<file path="config.mk">
export PLATFORM = asap7
export DESIGN_NAME = neuron_train_sequencer_flat
export DESIGN_NICKNAME = d
export VERILOG_FILES = /design/src/rtl/neuron_train_sequencer_if.sv /design/src/rtl/neuron_train_sequencer.sv /design/src/flat_wrapper.sv
export SDC_FILE = /design/constraint.sdc
export NUM_CORES = 1
export LEC_CHECK = 0
export BUFFER_PORTS_ARGS = -buffer_cell BUFx2_ASAP7_75t_R
export CAP_MARGIN = 20
export CORE_MARGIN = 1
export CORE_UTILIZATION = 53
export CORNER = BC
export CTS_CLUSTER_DIAMETER = 5
export DETAILED_ROUTE_END_ITERATION = 7
export GPL_TIMING_DRIVEN = 1
export PLACE_DENSITY = 0.82
export SETUP_SLACK_MARGIN = 30.0
export SKIP_CTS_REPAIR_TIMING = 1
export SYNTH_ARGS = -nofsm -noshare
export SYNTH_HDL_FRONTEND = slang
export SYNTH_SLANG_ARGS = --single-unit
</file>
<file path="constraint.sdc">
# times in ps, capacitances in fF
create_clock -name iCLK -period 387 [get_ports iCLK]
set_clock_uncertainty 20 [all_clocks]
set_input_delay 38.7 -clock iCLK [delete_from_list [all_inputs] [get_ports iCLK]]
set_output_delay 38.7 -clock iCLK [all_outputs]
set_load 2 [all_outputs]
</file>
<file path="src/rtl/neuron_train_sequencer_if.sv">
// Token and completion handshakes between the sequencer, its upstream streams and the Neuron.
// Latency: none (wires only).
// Backpressure: carried by the Ready signals; master modport is the sequencer side.
interface neuron_train_sequencer_if;
    logic iValid_AM_Fwd;
    logic oReady_AM_Fwd;
    logic oValid_BM_Fwd;
    logic iReady_BM_Fwd;
    logic iValid_AM_Bwd;
    logic oReady_AM_Bwd;
    logic oValid_BM_Bwd;
    logic iReady_BM_Bwd;
    logic iValid_Cmp;
    logic iReady_Cmp;

    modport master (
        input  iValid_AM_Fwd, iReady_BM_Fwd,
        input  iValid_AM_Bwd, iReady_BM_Bwd,
        input  iValid_Cmp, iReady_Cmp,
        output oReady_AM_Fwd, oValid_BM_Fwd,
        output oReady_AM_Bwd, oValid_BM_Bwd
    );

    modport slave (
        output iValid_AM_Fwd, iReady_BM_Fwd,
        output iValid_AM_Bwd, iReady_BM_Bwd,
        output iValid_Cmp, iReady_Cmp,
        input  oReady_AM_Fwd, oValid_BM_Fwd,
        input  oReady_AM_Bwd, oValid_BM_Bwd
    );
endinterface

</file>
<file path="src/rtl/neuron_train_sequencer.sv">
// Sequences one Neuron layer: one fwd then one bwd token per sample, weight-update strobe per mini-batch.
// Latency: 4 cycles/training sample (+1 at batch boundary), 2 cycles/inference sample, no stalls.
// Backpressure: token gates pass Valid/Ready straight through; WAIT states hold until completion.
// Optional SEQ_TIMEOUT_EN: wait-state watchdog that raises sticky oError and aborts to IDLE.
module neuron_train_sequencer #(
    parameter int NB      = 4,
    parameter int NS      = 16,
    parameter int TIMEOUT = 255,
    localparam int SW     = (NS > 1) ? $clog2(NS) : 1,
    localparam int BW     = (NB > 1) ? $clog2(NB) : 1
) (
    input  logic                         iCLK,
    input  logic                         iRST,
    input  logic                         iStart,
    input  logic                         iTrain,
    output logic                         oBusy,
    output logic                         oDone,
    output logic                         oMode,
    output logic                         oUpdate,
    output logic [SW-1:0]                oSample,
    output logic                         oError,
    neuron_train_sequencer_if.master     bus
);

    typedef enum logic [2:0] {
        IDLE     = 3'd0,
        FWD      = 3'd1,
        FWD_WAIT = 3'd2,
        BWD      = 3'd3,
        BWD_WAIT = 3'd4,
        UPDATE   = 3'd5,
        DONE     = 3'd6
    } state_t;

    state_t          r_state;
    state_t          w_state_nxt;
    logic [SW-1:0]   r_sample;
    logic [SW-1:0]   w_sample_nxt;
    logic [BW-1:0]   r_batch;
    logic [BW-1:0]   w_batch_nxt;
    logic            r_train;
    logic            w_train_nxt;
    logic            r_mode;
    logic            r_update;
    logic            r_done;

    logic            w_fwd_hs;
    logic            w_bwd_hs;
    logic            w_cmp;
    logic            w_last_sample;
    logic            w_last_batch;

    assign w_fwd_hs      = bus.iValid_AM_Fwd & bus.iReady_BM_Fwd;
    assign w_bwd_hs      = bus.iValid_AM_Bwd & bus.iReady_BM_Bwd;
    assign w_cmp         = bus.iValid_Cmp & bus.iReady_Cmp;
    assign w_last_sample = (r_sample == SW'(NS - 1));
    assign w_last_batch  = (r_batch == BW'(NB - 1));

`ifdef SEQ_TIMEOUT_EN
    localparam int TW = (TIMEOUT > 1) ? $clog2(TIMEOUT + 1) : 1;
    logic [TW-1:0]   r_tmo;
    logic            r_error;
    logic            w_tmo_hit;
    logic            w_err_set;
    logic            w_wait_entry;

    assign w_tmo_hit = (r_tmo == TW'(TIMEOUT - 1));
`endif

    // Next-state, counter and epoch-mode decisions
    always_comb begin
        w_state_nxt  = r_state;
        w_sample_nxt = r_sample;
        w_batch_nxt  = r_batch;
        w_train_nxt  = r_train;
`ifdef SEQ_TIMEOUT_EN
        w_err_set    = 1'b0;
`endif
        case (r_state)
            IDLE: begin
                if (iStart) begin
                    w_sample_nxt = '0;
                    w_batch_nxt  = '0;
                    w_train_nxt  = iTrain;
                    w_state_nxt  = FWD;
                end
            end
            FWD: begin
                if (w_fwd_hs) w_state_nxt = FWD_WAIT;
            end
            FWD_WAIT: begin
                if (w_cmp) begin
                    if (r_train) begin
                        w_state_nxt = BWD;
                    end else if (w_last_sample) begin
                        w_state_nxt = DONE;
                    end else begin
                        w_sample_nxt = r_sample + 1'b1;
                        w_state_nxt  = FWD;
                    end
                end
`ifdef SEQ_TIMEOUT_EN
                else if (w_tmo_hit) begin
                    w_err_set   = 1'b1;
                    w_state_nxt = IDLE;
                end
`endif
            end
            BWD: begin
                if (w_bwd_hs) w_state_nxt = BWD_WAIT;
            end
            BWD_WAIT: begin
                if (w_cmp) begin
                    if (w_last_batch || w_last_sample) begin
                        w_state_nxt = UPDATE;
                    end else begin
                        w_sample_nxt = r_sample + 1'b1;
                        w_batch_nxt  = r_batch + 1'b1;
                        w_state_nxt  = FWD;
                    end
                end
`ifdef SEQ_TIMEOUT_EN
                else if (w_tmo_hit) begin
                    w_err_set   = 1'b1;
                    w_state_nxt = IDLE;
                end
`endif
            end
            UPDATE: begin
                w_batch_nxt = '0;
                if (w_last_sample) begin
                    w_state_nxt = DONE;
                end else begin
                    w_sample_nxt = r_sample + 1'b1;
                    w_state_nxt  = FWD;
                end
            end
            DONE: begin
                w_state_nxt = IDLE;
            end
            default: begin
                w_state_nxt = IDLE;
            end
        endcase
    end

    // State, counters and registered strobes; strobes are decoded from the next state
    // so they line up exactly with residence in BWD*/UPDATE/DONE
    always_ff @(posedge iCLK) begin
        if (!iRST) begin
            r_state  <= IDLE;
            r_sample <= '0;
            r_batch  <= '0;
            r_train  <= 1'b0;
            r_mode   <= 1'b0;
            r_update <= 1'b0;
            r_done   <= 1'b0;
        end else begin
            r_state  <= w_state_nxt;
            r_sample <= w_sample_nxt;
            r_batch  <= w_batch_nxt;
            r_train  <= w_train_nxt;
            r_mode   <= (w_state_nxt == BWD) || (w_state_nxt == BWD_WAIT);
            r_update <= (w_state_nxt == UPDATE);
            r_done   <= (w_state_nxt == DONE);
        end
    end

`ifdef SEQ_TIMEOUT_EN
    assign w_wait_entry = ((w_state_nxt == FWD_WAIT) && (r_state != FWD_WAIT)) ||
                          ((w_state_nxt == BWD_WAIT) && (r_state != BWD_WAIT));

    // Watchdog: restart on entering a wait state, count every cycle spent waiting
    always_ff @(posedge iCLK) begin
        if (!iRST) begin
            r_tmo <= '0;
        end else if (w_wait_entry) begin
            r_tmo <= '0;
        end else if ((r_state == FWD_WAIT) || (r_state == BWD_WAIT)) begin
            r_tmo <= r_tmo + 1'b1;
        end
    end

    // Sticky error flag, cleared only by reset
    always_ff @(posedge iCLK) begin
        if (!iRST) begin
            r_error <= 1'b0;
        end else if (w_err_set) begin
            r_error <= 1'b1;
        end
    end

    assign oError = r_error;
`else
    assign oError = 1'b0;
`endif

    assign oBusy   = (r_state != IDLE);
    assign oDone   = r_done;
    assign oMode   = r_mode;
    assign oUpdate = r_update;
    assign oSample = r_sample;

    // Token gates: transparent only in their admit state, closed everywhere else
    assign bus.oValid_BM_Fwd = (r_state == FWD) & bus.iValid_AM_Fwd;
    assign bus.oReady_AM_Fwd = (r_state == FWD) & bus.iReady_BM_Fwd;
    assign bus.oValid_BM_Bwd = (r_state == BWD) & bus.iValid_AM_Bwd;
    assign bus.oReady_AM_Bwd = (r_state == BWD) & bus.iReady_BM_Bwd;

endmodule

</file>
<file path="src/flat_wrapper.sv">
// flat-port wrapper written by rule: the top's interface ports become plain ports
module neuron_train_sequencer_flat 
#(
    parameter int NB      = 4,
    parameter int NS      = 16,
    parameter int TIMEOUT = 255,
    localparam int SW     = (NS > 1) ? $clog2(NS) : 1,
    localparam int BW     = (NB > 1) ? $clog2(NB) : 1
)
  (iCLK, iRST, iStart, iTrain, oBusy, oDone, oMode, oUpdate, oSample, oError, bus_iValid_AM_Fwd, bus_iReady_BM_Fwd, bus_iValid_AM_Bwd, bus_iReady_BM_Bwd, bus_iValid_Cmp, bus_iReady_Cmp, bus_oReady_AM_Fwd, bus_oValid_BM_Fwd, bus_oReady_AM_Bwd, bus_oValid_BM_Bwd);
  neuron_train_sequencer_if bus_i ();
  input  logic iCLK;
  input  logic iRST;
  input  logic iStart;
  input  logic iTrain;
  output logic oBusy;
  output logic oDone;
  output logic oMode;
  output logic oUpdate;
  output logic [SW-1:0] oSample;
  output logic oError;
  input wire logic [$bits(bus_i.iValid_AM_Fwd)-1:0] bus_iValid_AM_Fwd;
  input wire logic [$bits(bus_i.iReady_BM_Fwd)-1:0] bus_iReady_BM_Fwd;
  input wire logic [$bits(bus_i.iValid_AM_Bwd)-1:0] bus_iValid_AM_Bwd;
  input wire logic [$bits(bus_i.iReady_BM_Bwd)-1:0] bus_iReady_BM_Bwd;
  input wire logic [$bits(bus_i.iValid_Cmp)-1:0] bus_iValid_Cmp;
  input wire logic [$bits(bus_i.iReady_Cmp)-1:0] bus_iReady_Cmp;
  output wire logic [$bits(bus_i.oReady_AM_Fwd)-1:0] bus_oReady_AM_Fwd;
  output wire logic [$bits(bus_i.oValid_BM_Fwd)-1:0] bus_oValid_BM_Fwd;
  output wire logic [$bits(bus_i.oReady_AM_Bwd)-1:0] bus_oReady_AM_Bwd;
  output wire logic [$bits(bus_i.oValid_BM_Bwd)-1:0] bus_oValid_BM_Bwd;
  assign bus_i.iValid_AM_Fwd = bus_iValid_AM_Fwd;
  assign bus_i.iReady_BM_Fwd = bus_iReady_BM_Fwd;
  assign bus_i.iValid_AM_Bwd = bus_iValid_AM_Bwd;
  assign bus_i.iReady_BM_Bwd = bus_iReady_BM_Bwd;
  assign bus_i.iValid_Cmp = bus_iValid_Cmp;
  assign bus_i.iReady_Cmp = bus_iReady_Cmp;
  assign bus_oReady_AM_Fwd = bus_i.oReady_AM_Fwd;
  assign bus_oValid_BM_Fwd = bus_i.oValid_BM_Fwd;
  assign bus_oReady_AM_Bwd = bus_i.oReady_AM_Bwd;
  assign bus_oValid_BM_Bwd = bus_i.oValid_BM_Bwd;
  neuron_train_sequencer #(.NB(NB), .NS(NS), .TIMEOUT(TIMEOUT)) u_core (.iCLK(iCLK), .iRST(iRST), .iStart(iStart), .iTrain(iTrain), .oBusy(oBusy), .oDone(oDone), .oMode(oMode), .oUpdate(oUpdate), .oSample(oSample), .oError(oError), .bus(bus_i));
endmodule
</file>
Word-level counts from Yosys, hierarchy flattened. Index checks and enable logic that the tools add are counted.

Output and inout bits: 13. Bits in registers: 13. Bits of input ports: 10. Logic and storage cells: 61.

Add/sub/neg operators: 2. Reductions and logical operators: 9. Bitwise gates (word level): 7. Multiplexer cells: 20. Equal/unequal tests: 16.

Operators with widths (number): $mux W3 (8); $mux W4 (6); $pmux W3 S6 (1); $pmux W4 S4 (1); $eq A3 B3 Y1 const B (5); $eq A3 B2 Y1 const B (3); $and A1 B1 Y1 (7); $mux W2 (3); $ne A2 B2 Y1 const B (3); $pmux W2 S3 (1); $reduce_and A6 Y1 (1); $reduce_bool A3 Y1 (2); $add A4 B1 Y4 const B (1); $eq A4 B4 Y1 const B (1); $ne A2 B1 Y1 const B (2); $reduce_and A4 Y1 (1); $reduce_bool A4 Y1 (1); $eq A3 B1 Y1 const B (1); $logic_not A3 Y1 (1); $add A2 B1 Y2 const B (1); $eq A2 B2 Y1 const B (1); $logic_or A1 B1 Y1 (2); $reduce_and A2 Y1 (1).

Depth between registers and ports, before layout. Gate-level depths: netlist (run 1).

Word-level depth: 7. Depth in mapped cells: 6. Mapped depth without buffers: 5.

Least setup slack after synthesis (run 1). OpenSTA, ideal clock, no wires.

Kind: flip-flop to flip-flop. Start: reg u_core.r_sample[0] (netlist: u_core.oSample[0]). End: reg u_core.r_sample[2] (netlist: u_core.oSample[2]). Required time: 351.7 ps. Period minus slack after synthesis: 197.2 ps. Buffers on the path: 0. Stages on the path, launching flop included: 6. Setup time: 15.3 ps. Setup slack: 189.8 ps. Data arrival time: 161.9 ps. Cell sequence: DFFHQNx1 > OR4x2 > AND2x2 > OAI21x1 > OR4x1 > AO33x2.

Longest elaborated chain between the ends: 5. Elaborated cells on any way between the ends: 11. Those cells by class: add/sub (1); eq/ne (2); mux (6); reduce/logical (2).

Ends and longest elaborated chain: start: declaration (line neuron_train_sequencer.sv:37) `logic [SW-1:0] r_sample;`; start signal: assignment (line neuron_train_sequencer.sv:160) `r_sample <= w_sample_nxt;`; $add A4 B1 Y4 / $eq A4 B4 Y1 (equally long branches); $mux W4 (line neuron_train_sequencer.sv:95, neuron_train_sequencer.sv:131); $mux W4 (line neuron_train_sequencer.sv:93) `if (r_train) begin`; $mux W4 (line neuron_train_sequencer.sv:92) `if (w_cmp) begin`; $pmux W4 S4 (line neuron_train_sequencer.sv:79) `case (r_state)`.

Several ways; a longest one is shown, not always the timed one. The select of a mux whose other input is x is not followed. A chain may end at the register's enable or synchronous reset.

Final worst setup path (run 1).
Start: reg u_core.r_state[1]. End: out bus_oValid_BM_Bwd.

Longest elaborated chain between the ends: 2.

Ends and longest elaborated chain: start: declaration (line neuron_train_sequencer.sv:35) `state_t r_state;`; start signal: assignment (line neuron_train_sequencer.sv:159) `r_state <= w_state_nxt;`; $eq A3 B2 Y1 (line neuron_train_sequencer.sv:207) `assign bus.oValid_BM_Bwd = (r_state == BWD) & bus.iValid_AM_Bwd;`; $and A1 B1 Y1 (line neuron_train_sequencer.sv:207); end: declaration (line flat_wrapper.sv:31) `output wire logic [$bits(bus_i.oValid_BM_Bwd)-1:0] bus_oValid_BM_Bwd;`.

No other way between the ends.

==> results of run 1 <==
per-stage QoR:
stage / instance area (µm²) / total power [mW]
finish: 17.0 / 0.119
global route: 17.0 / 0.122
CTS: 17.0 / 0.120
detailed placement: 16.7 / 0.0903
global placement: 16.7 / 0.0899
floorplan: 14.6 / 0.0849
worst register-to-register path, stage delays in order (launching register included):
cell and delay, ps:
DFFHQNx1 70, INVx1 41, AND3x1 27, AO221x2 31, OR2x2 19, AND4x1 22
cell usage in the layout, fill, tap and decap left out:
cell type	count
AND2x2	15
AND3x1	11
AND3x4	1
AND4x1	5
AND5x1	3
AO21x1	5
AO221x2	1
AO22x1	1
AO22x2	1
AO32x1	2
AO33x2	2
AOI211x1	3
AOI21x1	1
BUFx2	25
DFFHQNx1	13
INVx1	12
INVx4	1
NAND2x1	5
NAND2x2	1
NOR2x1	3
NOR2x2	1
NOR3x1	2
OA211x2	2
OA21x2	8
OA31x2	1
OAI21x1	2
OR2x2	4
OR3x1	6
OR3x2	1
OR4x1	3
OR4x2	1
TIELOx1	1
synthesized netlist by cell type (all sizes together), types with 4 or more instances:
cell type	count	area [µm²]
OA21	8	0.816
AND2	15	1.31
OR4	4	0.423
INV	13	0.612
NAND2	6	0.583
AND4	5	0.510
OR3	7	0.627
AND3	12	1.17
AO21	5	0.437
NOR2	4	0.408
DFFHQN	13	3.79
BUF	6	0.598
OR2	4	0.350
kinds of logic (layout without fill, tap and decap cells):
logic type      after synthesis  count (layout)  synth area share
buf+inv                      19              38            0.0827
other cells                   1               1           0.00299
compound gates               29              29             0.242
flops                        13              13             0.259
simple gates                 62              62             0.413
power groups by stage:
stage / Sequential, mW / Clock, mW / Combinational, mW
2_1_floorplan: 0.0554 / 0 / 0.0294
6_report: 0.0559 / 0.0307 / 0.0329
3_3_place_gp: 0.0576 / 0 / 0.0323
4_1_cts: 0.0558 / 0.0311 / 0.0327
3_5_place_dp: 0.0576 / 0 / 0.0326
5_1_grt: 0.0559 / 0.0325 / 0.0340
state kept, by name, summed over array words and instances, names as in the netlist:
register and cells:
u_core.oDone 1, u_core.oMode 1, u_core.oSample 4, u_core.oUpdate 1
u_core.r_batch 2, u_core.r_state 3, u_core.r_train 1
cell type report:
class | count | area (µm²)
flip-flops and latches | 13 | 3.79
fillers | 137 | 9.62
tie cells | 1 | 0.0437
inverters | 13 | 0.612
multi-input cells | 91 | 9.59
clock buffers | 4 | 0.292
well taps | 38 | 1.11
repair buffers | 21 | 1.53
layer usage:
| layer | up-vias | GRT usage |
|---|---|---|
| M1 | 485 | - |
| M6 | 0 | 0 |
| M2 | 631 | 0.146 |
| M4 | 15 | 0.0398 |
| M3 | 101 | 0.144 |
| M5 | 0 | 0.0241 |
| M7 | - | 0 |
how the worst max path moves through the flow:
stage | depth (start not counted) | slack, ps | to | start
floorplan | 5 | 190 | u_core.oSample[2]$_SDFFE_PN0P_ | u_core.oSample[0]$_SDFFE_PN0P_
global placement | 5 | 153 | u_core.oUpdate$_SDFF_PN0_ | u_core.r_state[1]$_SDFF_PN0_
detailed placement | 5 | 149 | u_core.oSample[1]$_SDFFE_PN0P_ | u_core.r_state[1]$_SDFF_PN0_
CTS | 4 | 129 | bus_oValid_BM_Bwd | u_core.r_state[1]$_SDFF_PN0_
global route | 4 | 122 | bus_oValid_BM_Bwd | u_core.r_state[1]$_SDFF_PN0_
finish | 4 | 128 | bus_oValid_BM_Bwd | u_core.r_state[1]$_SDFF_PN0_
==> metrics.json, run 1 <==
{
  "power.clock.fraction": 0.257,
  "final_layout_size_suffix_gt1_frac": 0.455,
  "combinationalPowerShare": 0.275,
  "ios": 23,
  "outcome": "finished, final reports clean",
  "clk-insertion-delay-late_ps": 31,
  "route.detailed.wl_per_inst_um": 1.58,
  "drc": 0,
  "syn-cell-area_um2": 14.6,
  "rrSetupSlack_ps": 150,
  "powerDensity_nw_per_um2": 7040,
  "core.rowCount": 19,
  "nets": 154,
  "grt_pass1_vias": 1116,
  "gpl.final_weighted_congestion": 0.494,
  "slew_viol_final": 0,
  "cts-root-to-sink-buffers": 2,
  "final_antenna_diode_count": 0,
  "hold-path-endpoint": "u_core.r_train$_SDFFE_PN0P_",
  "wl_m2_um": 102,
  "syn-num-nets": 134,
  "worstRegToRegCells": 5,
  "port_buffers": 21,
  "wl_m4_um": 36,
  "critical_path.top_delay_family": "flip-flops",
  "sequentialPowerShare": 0.468,
  "tritoncts_clock_tree": "done",
  "detail_route.iter0.violations": 32,
  "hp-class": "in2reg",
  "place_inst": 177,
  "criticalPathCategory": "reg2out",
  "rsz0062_at_grt": "no",
  "netSwitchingPower_mw": 0.0373,
  "top_layer_used": "M5",
  "max-cap-violations": 0,
  "route.detailed.vias_per_inst": 6.81,
  "slew-limit-headroom": 0.737,
  "final_antenna_net_count": 0,
  "timing.final.crit_share": 0.670,
  "die_w_um": 7.26,
  "setup_viol": 0,
  "crit_path_top_delay_cell": "DFFHQNx1",
  "h-tree-depth": 1,
  "ir_drop_mv": 2.90,
  "reg2reg_to": "u_core.oUpdate$_SDFF_PN0_",
  "synthesis.instances": 124,
  "cellLeakagePower_nw": 11.2,
  "wl_m3_um": 138,
  "hold_path_depth": 2,
  "synth_seq_cells": 13,
  "cts.reportedPaths.clkPinSlew_ps": 17,
  "first_pass_iters": 2,
  "postSynthAreaPerCell_um2": 0.118,
  "clock_sinks": 13,
  "critPathCaptureType": "output port",
  "critical_path_arrival_ps": 201,
  "synth-warning-count": 1,
  "critPathLaunchType": "flop",
  "die_y_um": 7.26,
  "vias": 1232,
  "timing_worst_slew_pin_value_ps": 84.0,
  "required_ps": 328,
  "timing.rr.start": "u_core.r_state[1]$_SDFF_PN0_",
  "power.share.switching": 0.312,
  "setup_ws_ps": 128,
  "cts_buffers": 3,
  "critical-path-max-stage-delay_ps": 70,
  "dp_worst_setup_slack_ps": 149,
  "core_area_um2": 26.6,
  "clock_tree.root_cell": "BUFx2",
  "finish.cell_count_without_fillers": 181,
  "layout.core_utilization": 0.638,
  "grt_first_pass_wirelength_um": 476,
  "min_from": "iTrain",
  "hpwlAfterDp_um": 228,
  "async_set_reset_flop_share_out_of_synthesis": 0,
  "worst_hold_margin_ps": 6.54,
  "grt_max_degree": 19,
  "setup_total_negative_slack_ps": 0,
  "worst-path-max-fanout": 15,
  "internal_power_mw": 0.0821,
  "synthToLayoutAreaGrowth_pct": 15.9,
  "synth_cell_types": 34,
  "buffers_and_inverters_on_the_worst_path": 2,
  "cp_cell_sequence": "INVx1 > AND3x1 > AND2x2 > BUFx2",
  "maxClockFrequency_mhz": 3860,
  "synth_flop_type": "DFFHQNx1",
  "final-hold-violation-count": 0,
  "period_minus_slack_ps": 259,
  "floorplan.die_area_um2": 52.6,
  "grt_remaining_overflow": 0,
  "wirelength_um": 286,
  "floorplan.initialDensity": 0.550,
  "synth_seq_area_share": 0.259,
  "grt_use_total": 0.0723
}
Power figures use the tool's default switching activity.
==> run 2: changes to the inputs <==
--- a/config.mk
+++ b/config.mk
@@ -8,12 +8,12 @@
 export BUFFER_PORTS_ARGS = -buffer_cell BUFx2_ASAP7_75t_R
 export CAP_MARGIN = 20
 export CORE_MARGIN = 1
-export CORE_UTILIZATION = 53
+export CORE_UTILIZATION = 49
 export CORNER = BC
 export CTS_CLUSTER_DIAMETER = 5
 export DETAILED_ROUTE_END_ITERATION = 7
 export GPL_TIMING_DRIVEN = 1
-export PLACE_DENSITY = 0.82
+export PLACE_DENSITY = 0.8
 export SETUP_SLACK_MARGIN = 30.0
 export SKIP_CTS_REPAIR_TIMING = 1
 export SYNTH_ARGS = -nofsm -noshare
==> constraint.sdc (replaced) <==
# times in ps, capacitances in fF
create_clock -name iCLK -period 216 [get_ports iCLK]
set_clock_uncertainty 20 [all_clocks]
set_input_delay 21.6 -clock iCLK [delete_from_list [all_inputs] [get_ports iCLK]]
set_output_delay 21.6 -clock iCLK [all_outputs]
set_load 2 [all_outputs]
==> run 2 against run 1 <==
Net effect:
- core utilization increased by 2.3 points
- global-route usage shrank 0.29 points
- critical path depth is 2 higher
- non-clock buffer count grew 12
- critical path type is now reg2reg
- largest power group unchanged
==> metrics.json, run 2 (same netlist as run 1, synthesis figures left out) <==
{
  "period_minus_slack_ps": 202,
  "clock_tree.root_cell": "BUFx2",
  "floorplan.die_area_um2": 55.7,
  "powerDensity_nw_per_um2": 12200,
  "critical-path-max-stage-delay_ps": 48,
  "rrSetupSlack_ps": 14,
  "required_ps": 227,
  "tritoncts_clock_tree": "done",
  "cellLeakagePower_nw": 13.0,
  "rsz0062_at_grt": "yes",
  "critical_path_arrival_ps": 213,
  "cts_buffers": 3,
  "grt_max_degree": 19,
  "grt_first_pass_wirelength_um": 510,
  "final_antenna_diode_count": 0,
  "route.detailed.vias_per_inst": 6.73,
  "setup_total_negative_slack_ps": 0,
  "wl_m3_um": 148,
  "reg2reg_to": "u_core.oSample[2]$_SDFFE_PN0P_",
  "clk-insertion-delay-late_ps": 32,
  "port_buffers": 21,
  "cts-root-to-sink-buffers": 2,
  "worstRegToRegCells": 6,
  "largest_reg_flops": 4,
  "nets": 166,
  "cp_cell_sequence": "BUFx3 > BUFx3 > OR3x1 > OAI21x1 > NOR2x2 > AO33x2",
  "min_from": "iStart",
  "first_pass_iters": 2,
  "finish.cell_count_without_fillers": 193,
  "core.rowCount": 19,
  "die_y_um": 7.47,
  "setup_viol": 0,
  "worst-path-max-fanout": 7,
  "route.detailed.wl_per_inst_um": 1.61,
  "ios": 23,
  "place_inst": 182,
  "wl_m2_um": 110,
  "final_layout_size_suffix_gt1_frac": 0.529,
  "gpl.final_weighted_congestion": 0.496,
  "hp-class": "in2reg",
  "fillerInstances": 144,
  "grt_pass1_vias": 1192,
  "crit_path_top_delay_cell": "DFFHQNx1",
  "ir_drop_mv": 5.03,
  "detail_route.iter0.violations": 44,
  "cts.reportedPaths.clkPinSlew_ps": 19,
  "layout.cells.most_common": "BUFx2",
  "floorplan.initialDensity": 0.528,
  "maxClockFrequency_mhz": 4960,
  "core_area_um2": 27.7,
  "critPathCaptureType": "flop",
  "wl_m4_um": 40,
  "die_w_um": 7.47,
  "hpwlAfterDp_um": 245,
  "clock_sinks": 13,
  "vias": 1299,
  "critPathLaunch": "u_core.r_state[2]$_SDFF_PN0_",
  "criticalPathCategory": "reg2reg",
  "outcome": "finished, final reports clean",
  "drc": 0,
  "timing.final.crit_share": 0.934,
  "critPathLaunchType": "flop",
  "slew-limit-headroom": 0.870,
  "h-tree-depth": 1,
  "mostFrequentLayoutCells": "25 x BUFx2, 13 x AND2x2, 12 x BUFx3",
  "cpMostUsedCell": "BUFx3",
  "timing.rr.start": "u_core.r_state[2]$_SDFF_PN0_",
  "grt_remaining_overflow": 0,
  "synthToLayoutAreaGrowth_pct": 25.1,
  "timing_worst_slew_pin_value_ps": 41.5,
  "totalPowerFinal_mw": 0.223,
  "hold_path_depth": 3,
  "max-cap-violations": 0,
  "hold-path-endpoint": "u_core.r_train$_SDFFE_PN0P_",
  "final_antenna_net_count": 0,
  "final-hold-violation-count": 0,
  "grt_use_total": 0.0694,
  "slew_viol_final": 0,
  "wirelength_um": 311,
  "critical_path.top_delay_family": "compound AO/OA/AOI/OAI gates",
  "buffers_and_inverters_on_the_worst_path": 2
}
run 2: changes by cell type in the layout (fill, tap and decap cells not counted), sizes merged:
cell	previous run	this run
BUF	25	37
run 2: cell type report:
type | count | area, µm² | share of cell area
flip-flops and latches | 13 | 3.82 | 0.209
well taps | 38 | 1.11 | 0.0605
multi-input cells | 91 | 9.84 | 0.537
tie cells | 1 | 0.0437 | 0.00239
clock buffers | 4 | 0.292 | 0.0159
inverters | 13 | 0.627 | 0.0342
repair buffers | 33 | 2.58 | 0.141
run 2: power breakdown:
group | switching, mW | internal, mW
logic | 0.0347 | 0.0348
clock network | 0.0314 | 0.0246
registers | 0.00329 | 0.0939
total | 0.0694 | 0.153
run 2: worst min-delay path, stage by stage:
cell	delay [ps]
BUFx2	13
NAND2x1	10
OA211x2	23
run 2: metal layers:
layer | share of wire | track usage
M3 | 0.48 | 0.138
M7 | 0 | 0
M4 | 0.13 | 0.0254
M5 | 0.035 | 0.0303
M2 | 0.35 | 0.146
M6 | 0 | 0
run 2: worst max-delay path by stage:
stage | cells past startpoint | end
5_1_grt | 6 | u_core.oSample[1]$_SDFFE_PN0P_
4_1_cts | 4 | bus_oReady_AM_Bwd
6_report | 6 | u_core.oSample[2]$_SDFFE_PN0P_
3_5_place_dp | 6 | u_core.oMode$_SDFF_PN0_
2_1_floorplan | 5 | u_core.oSample[2]$_SDFFE_PN0P_
3_3_place_gp | 6 | u_core.oMode$_SDFF_PN0_
run 2: through the flow:
step	hold WS [ps]	setup WS [ps]	utilization	instance area, µm²
after detailed placement	24.5	10.6	0.621	17.2
after global routing	2.25	12.1	0.661	18.3
final	2.52	14.2	0.661	18.3
after CTS	-11.9	14.2	0.631	17.5
after floorplan	12.7	20.4	-	14.7
after global placement	24.0	11.5	0.621	17.2
==> run 3: changes to the inputs <==
--- a/config.mk
+++ b/config.mk
@@ -13,6 +13,7 @@
 export CTS_CLUSTER_DIAMETER = 5
 export DETAILED_ROUTE_END_ITERATION = 7
 export GPL_TIMING_DRIVEN = 1
+export MAX_ROUTING_LAYER = M5
 export PLACE_DENSITY = 0.8
 export SETUP_SLACK_MARGIN = 30.0
 export SKIP_CTS_REPAIR_TIMING = 1
==> run 3 against run 2 <==
Net effect:
- setup slack improved by 3.2 ps
- power rose by 2.4%
- hold slack worse by 1.3 ps
- maximum frequency increased by 1.6%
- count of clock-buffer cells in the layout stayed put
- global-route usage grew 1.8 points
- core utilization increased by 2.3 points
- critical path type unchanged
- highest routed layer unchanged
==> metrics.json, run 3 (same netlist as run 1, synthesis figures left out) <==
{
  "power.clock.fraction": 0.245,
  "hpwlAfterDp_um": 241,
  "cp_cell_sequence": "INVx4 > AND5x1 > AO221x2 > OR2x2 > AND4x1",
  "cts-root-to-sink-buffers": 2,
  "slew_viol_final": 0,
  "ir_drop_mv": 5.63,
  "grt_max_degree": 19,
  "critPathCaptureType": "flop",
  "timing_worst_slew_pin_value_ps": 44.8,
  "route.detailed.vias_per_inst": 6.73,
  "first_pass_iters": 4,
  "final-hold-violation-count": 0,
  "nets": 169,
  "clk-insertion-delay-late_ps": 31,
  "synthToLayoutAreaGrowth_pct": 29.4,
  "grt_remaining_overflow": 0,
  "floorplan.initialDensity": 0.528,
  "final_antenna_diode_count": 0,
  "setup_viol": 0,
  "largest_reg_flops": 4,
  "outcome": "finished, final reports clean",
  "timing.final.crit_share": 0.920,
  "period_minus_slack_ps": 199,
  "criticalPathCategory": "reg2reg",
  "route.detailed.wl_per_inst_um": 1.64,
  "vias": 1319,
  "floorplan.die_area_um2": 55.7,
  "combinationalPowerShare": 0.329,
  "critical_path_arrival_ps": 204,
  "clock_tree.root_cell": "BUFx2",
  "grt_use_total": 0.0874,
  "critPathLaunchType": "flop",
  "internal_power_mw": 0.157,
  "final_antenna_net_count": 0,
  "port_buffers": 21,
  "wirelength_um": 321,
  "final_layout_size_suffix_gt1_frac": 0.557,
  "cts_buffers": 3,
  "maxClockFrequency_mhz": 5030,
  "cts.reportedPaths.clkPinSlew_ps": 18,
  "core.rowCount": 19,
  "ios": 23,
  "power.share.switching": 0.311,
  "drc": 0,
  "h-tree-depth": 1,
  "totalPowerFinal_mw": 0.228,
  "layout.cells.most_common": "BUFx2",
  "mostFrequentLayoutCells": "23 x BUFx2, 15 x BUFx3, 12 x AND2x2",
  "crit_path_top_delay_cell": "DFFHQNx2",
  "hp-class": "in2reg",
  "core_area_um2": 27.7,
  "setup_total_negative_slack_ps": 0,
  "grt_pass1_vias": 1202,
  "die_w_um": 7.47,
  "gpl.final_weighted_congestion": 0.548,
  "die_y_um": 7.47,
  "sequentialPowerShare": 0.426,
  "clock_sinks": 13,
  "cellLeakagePower_nw": 13.8,
  "slew-limit-headroom": 0.860,
  "max-cap-violations": 0,
  "tritoncts_clock_tree": "done",
  "rsz0062_at_grt": "yes",
  "required_ps": 221,
  "worst-path-max-fanout": 7,
  "powerDensity_nw_per_um2": 12000,
  "netSwitchingPower_mw": 0.0710,
  "detail_route.iter0.violations": 26,
  "grt_first_pass_wirelength_um": 506,
  "critical-path-max-stage-delay_ps": 57
}
## run 3: power groups by stage
stage / Sequential [mW] / Clock, mW / Combinational (mW)
5_1_grt: 0.0973 / 0.0589 / 0.0776
3_3_place_gp: 0.100 / 0 / 0.0641
6_report: 0.0973 / 0.0558 / 0.0750
3_5_place_dp: 0.100 / 0 / 0.0645
2_1_floorplan: 0.0994 / 0 / 0.0534
4_1_cts: 0.0969 / 0.0558 / 0.0647
## run 3: routing by layer
layer,vias to the layer above,share of wire,GRT usage,routed length (µm)
M1,515,-,-,-
M2,689,0.38,0.154,123
M3,98,0.48,0.135,154
M4,17,0.11,0.0188,35
M5,0,0.025,0.0177,8
M6,0,0,-,0
M7,-,0,-,0
## run 3: area by class of cell
| cell class | instances | area (µm²) |
|---|---|---|
| Clock buffer | 4 | 0.292 |
| Fill cell | 149 | 8.76 |
| Inverter | 13 | 0.642 |
| Multi-Input combinational cell | 91 | 10.1 |
| Sequential cell | 13 | 3.83 |
| Tap cell | 38 | 1.11 |
| Tie cell | 1 | 0.0437 |
| Timing Repair Buffer | 36 | 2.96 |
## run 3: worst paths after layout
check | startpoint | to | slack [ps] | cells after the start
max | u_core.r_state[0]$_SDFF_PN0_ | u_core.oUpdate$_SDFF_PN0_ | 17 | 5
min | iStart | u_core.r_train$_SDFFE_PN0P_ | 1 | 3
max reg2reg | u_core.r_state[0]$_SDFF_PN0_ | u_core.oUpdate$_SDFF_PN0_ | 17 | 5
min reg2reg | u_core.oSample[3]$_SDFFE_PN0P_ | u_core.oSample[3]$_SDFFE_PN0P_ | 35 | 2
## run 3: metrics by stage
stage / hold WS (ps) / util / area [µm²] / std cells / setup WS [ps]
floorplan: 12.7 / - / 14.7 / 124 / 20.4
global placement: 24.0 / 0.621 / 17.2 / 182 / 11.5
detailed placement: 24.8 / 0.621 / 17.2 / 182 / 10.5
CTS: -10.6 / 0.631 / 17.5 / 186 / 14.7
global route: 0.971 / 0.684 / 18.9 / 196 / 15.5
finish: 1.23 / 0.684 / 18.9 / 196 / 17.4
## run 3: critical path: cells and delay by family, from the launching register on
kind | cells | cell delay [ps]
buffers and inverters | 1 | 14
and+or+nand+nor | 3 | 76
DFF | 1 | 57
AOI/OAI and AO/OA | 1 | 23
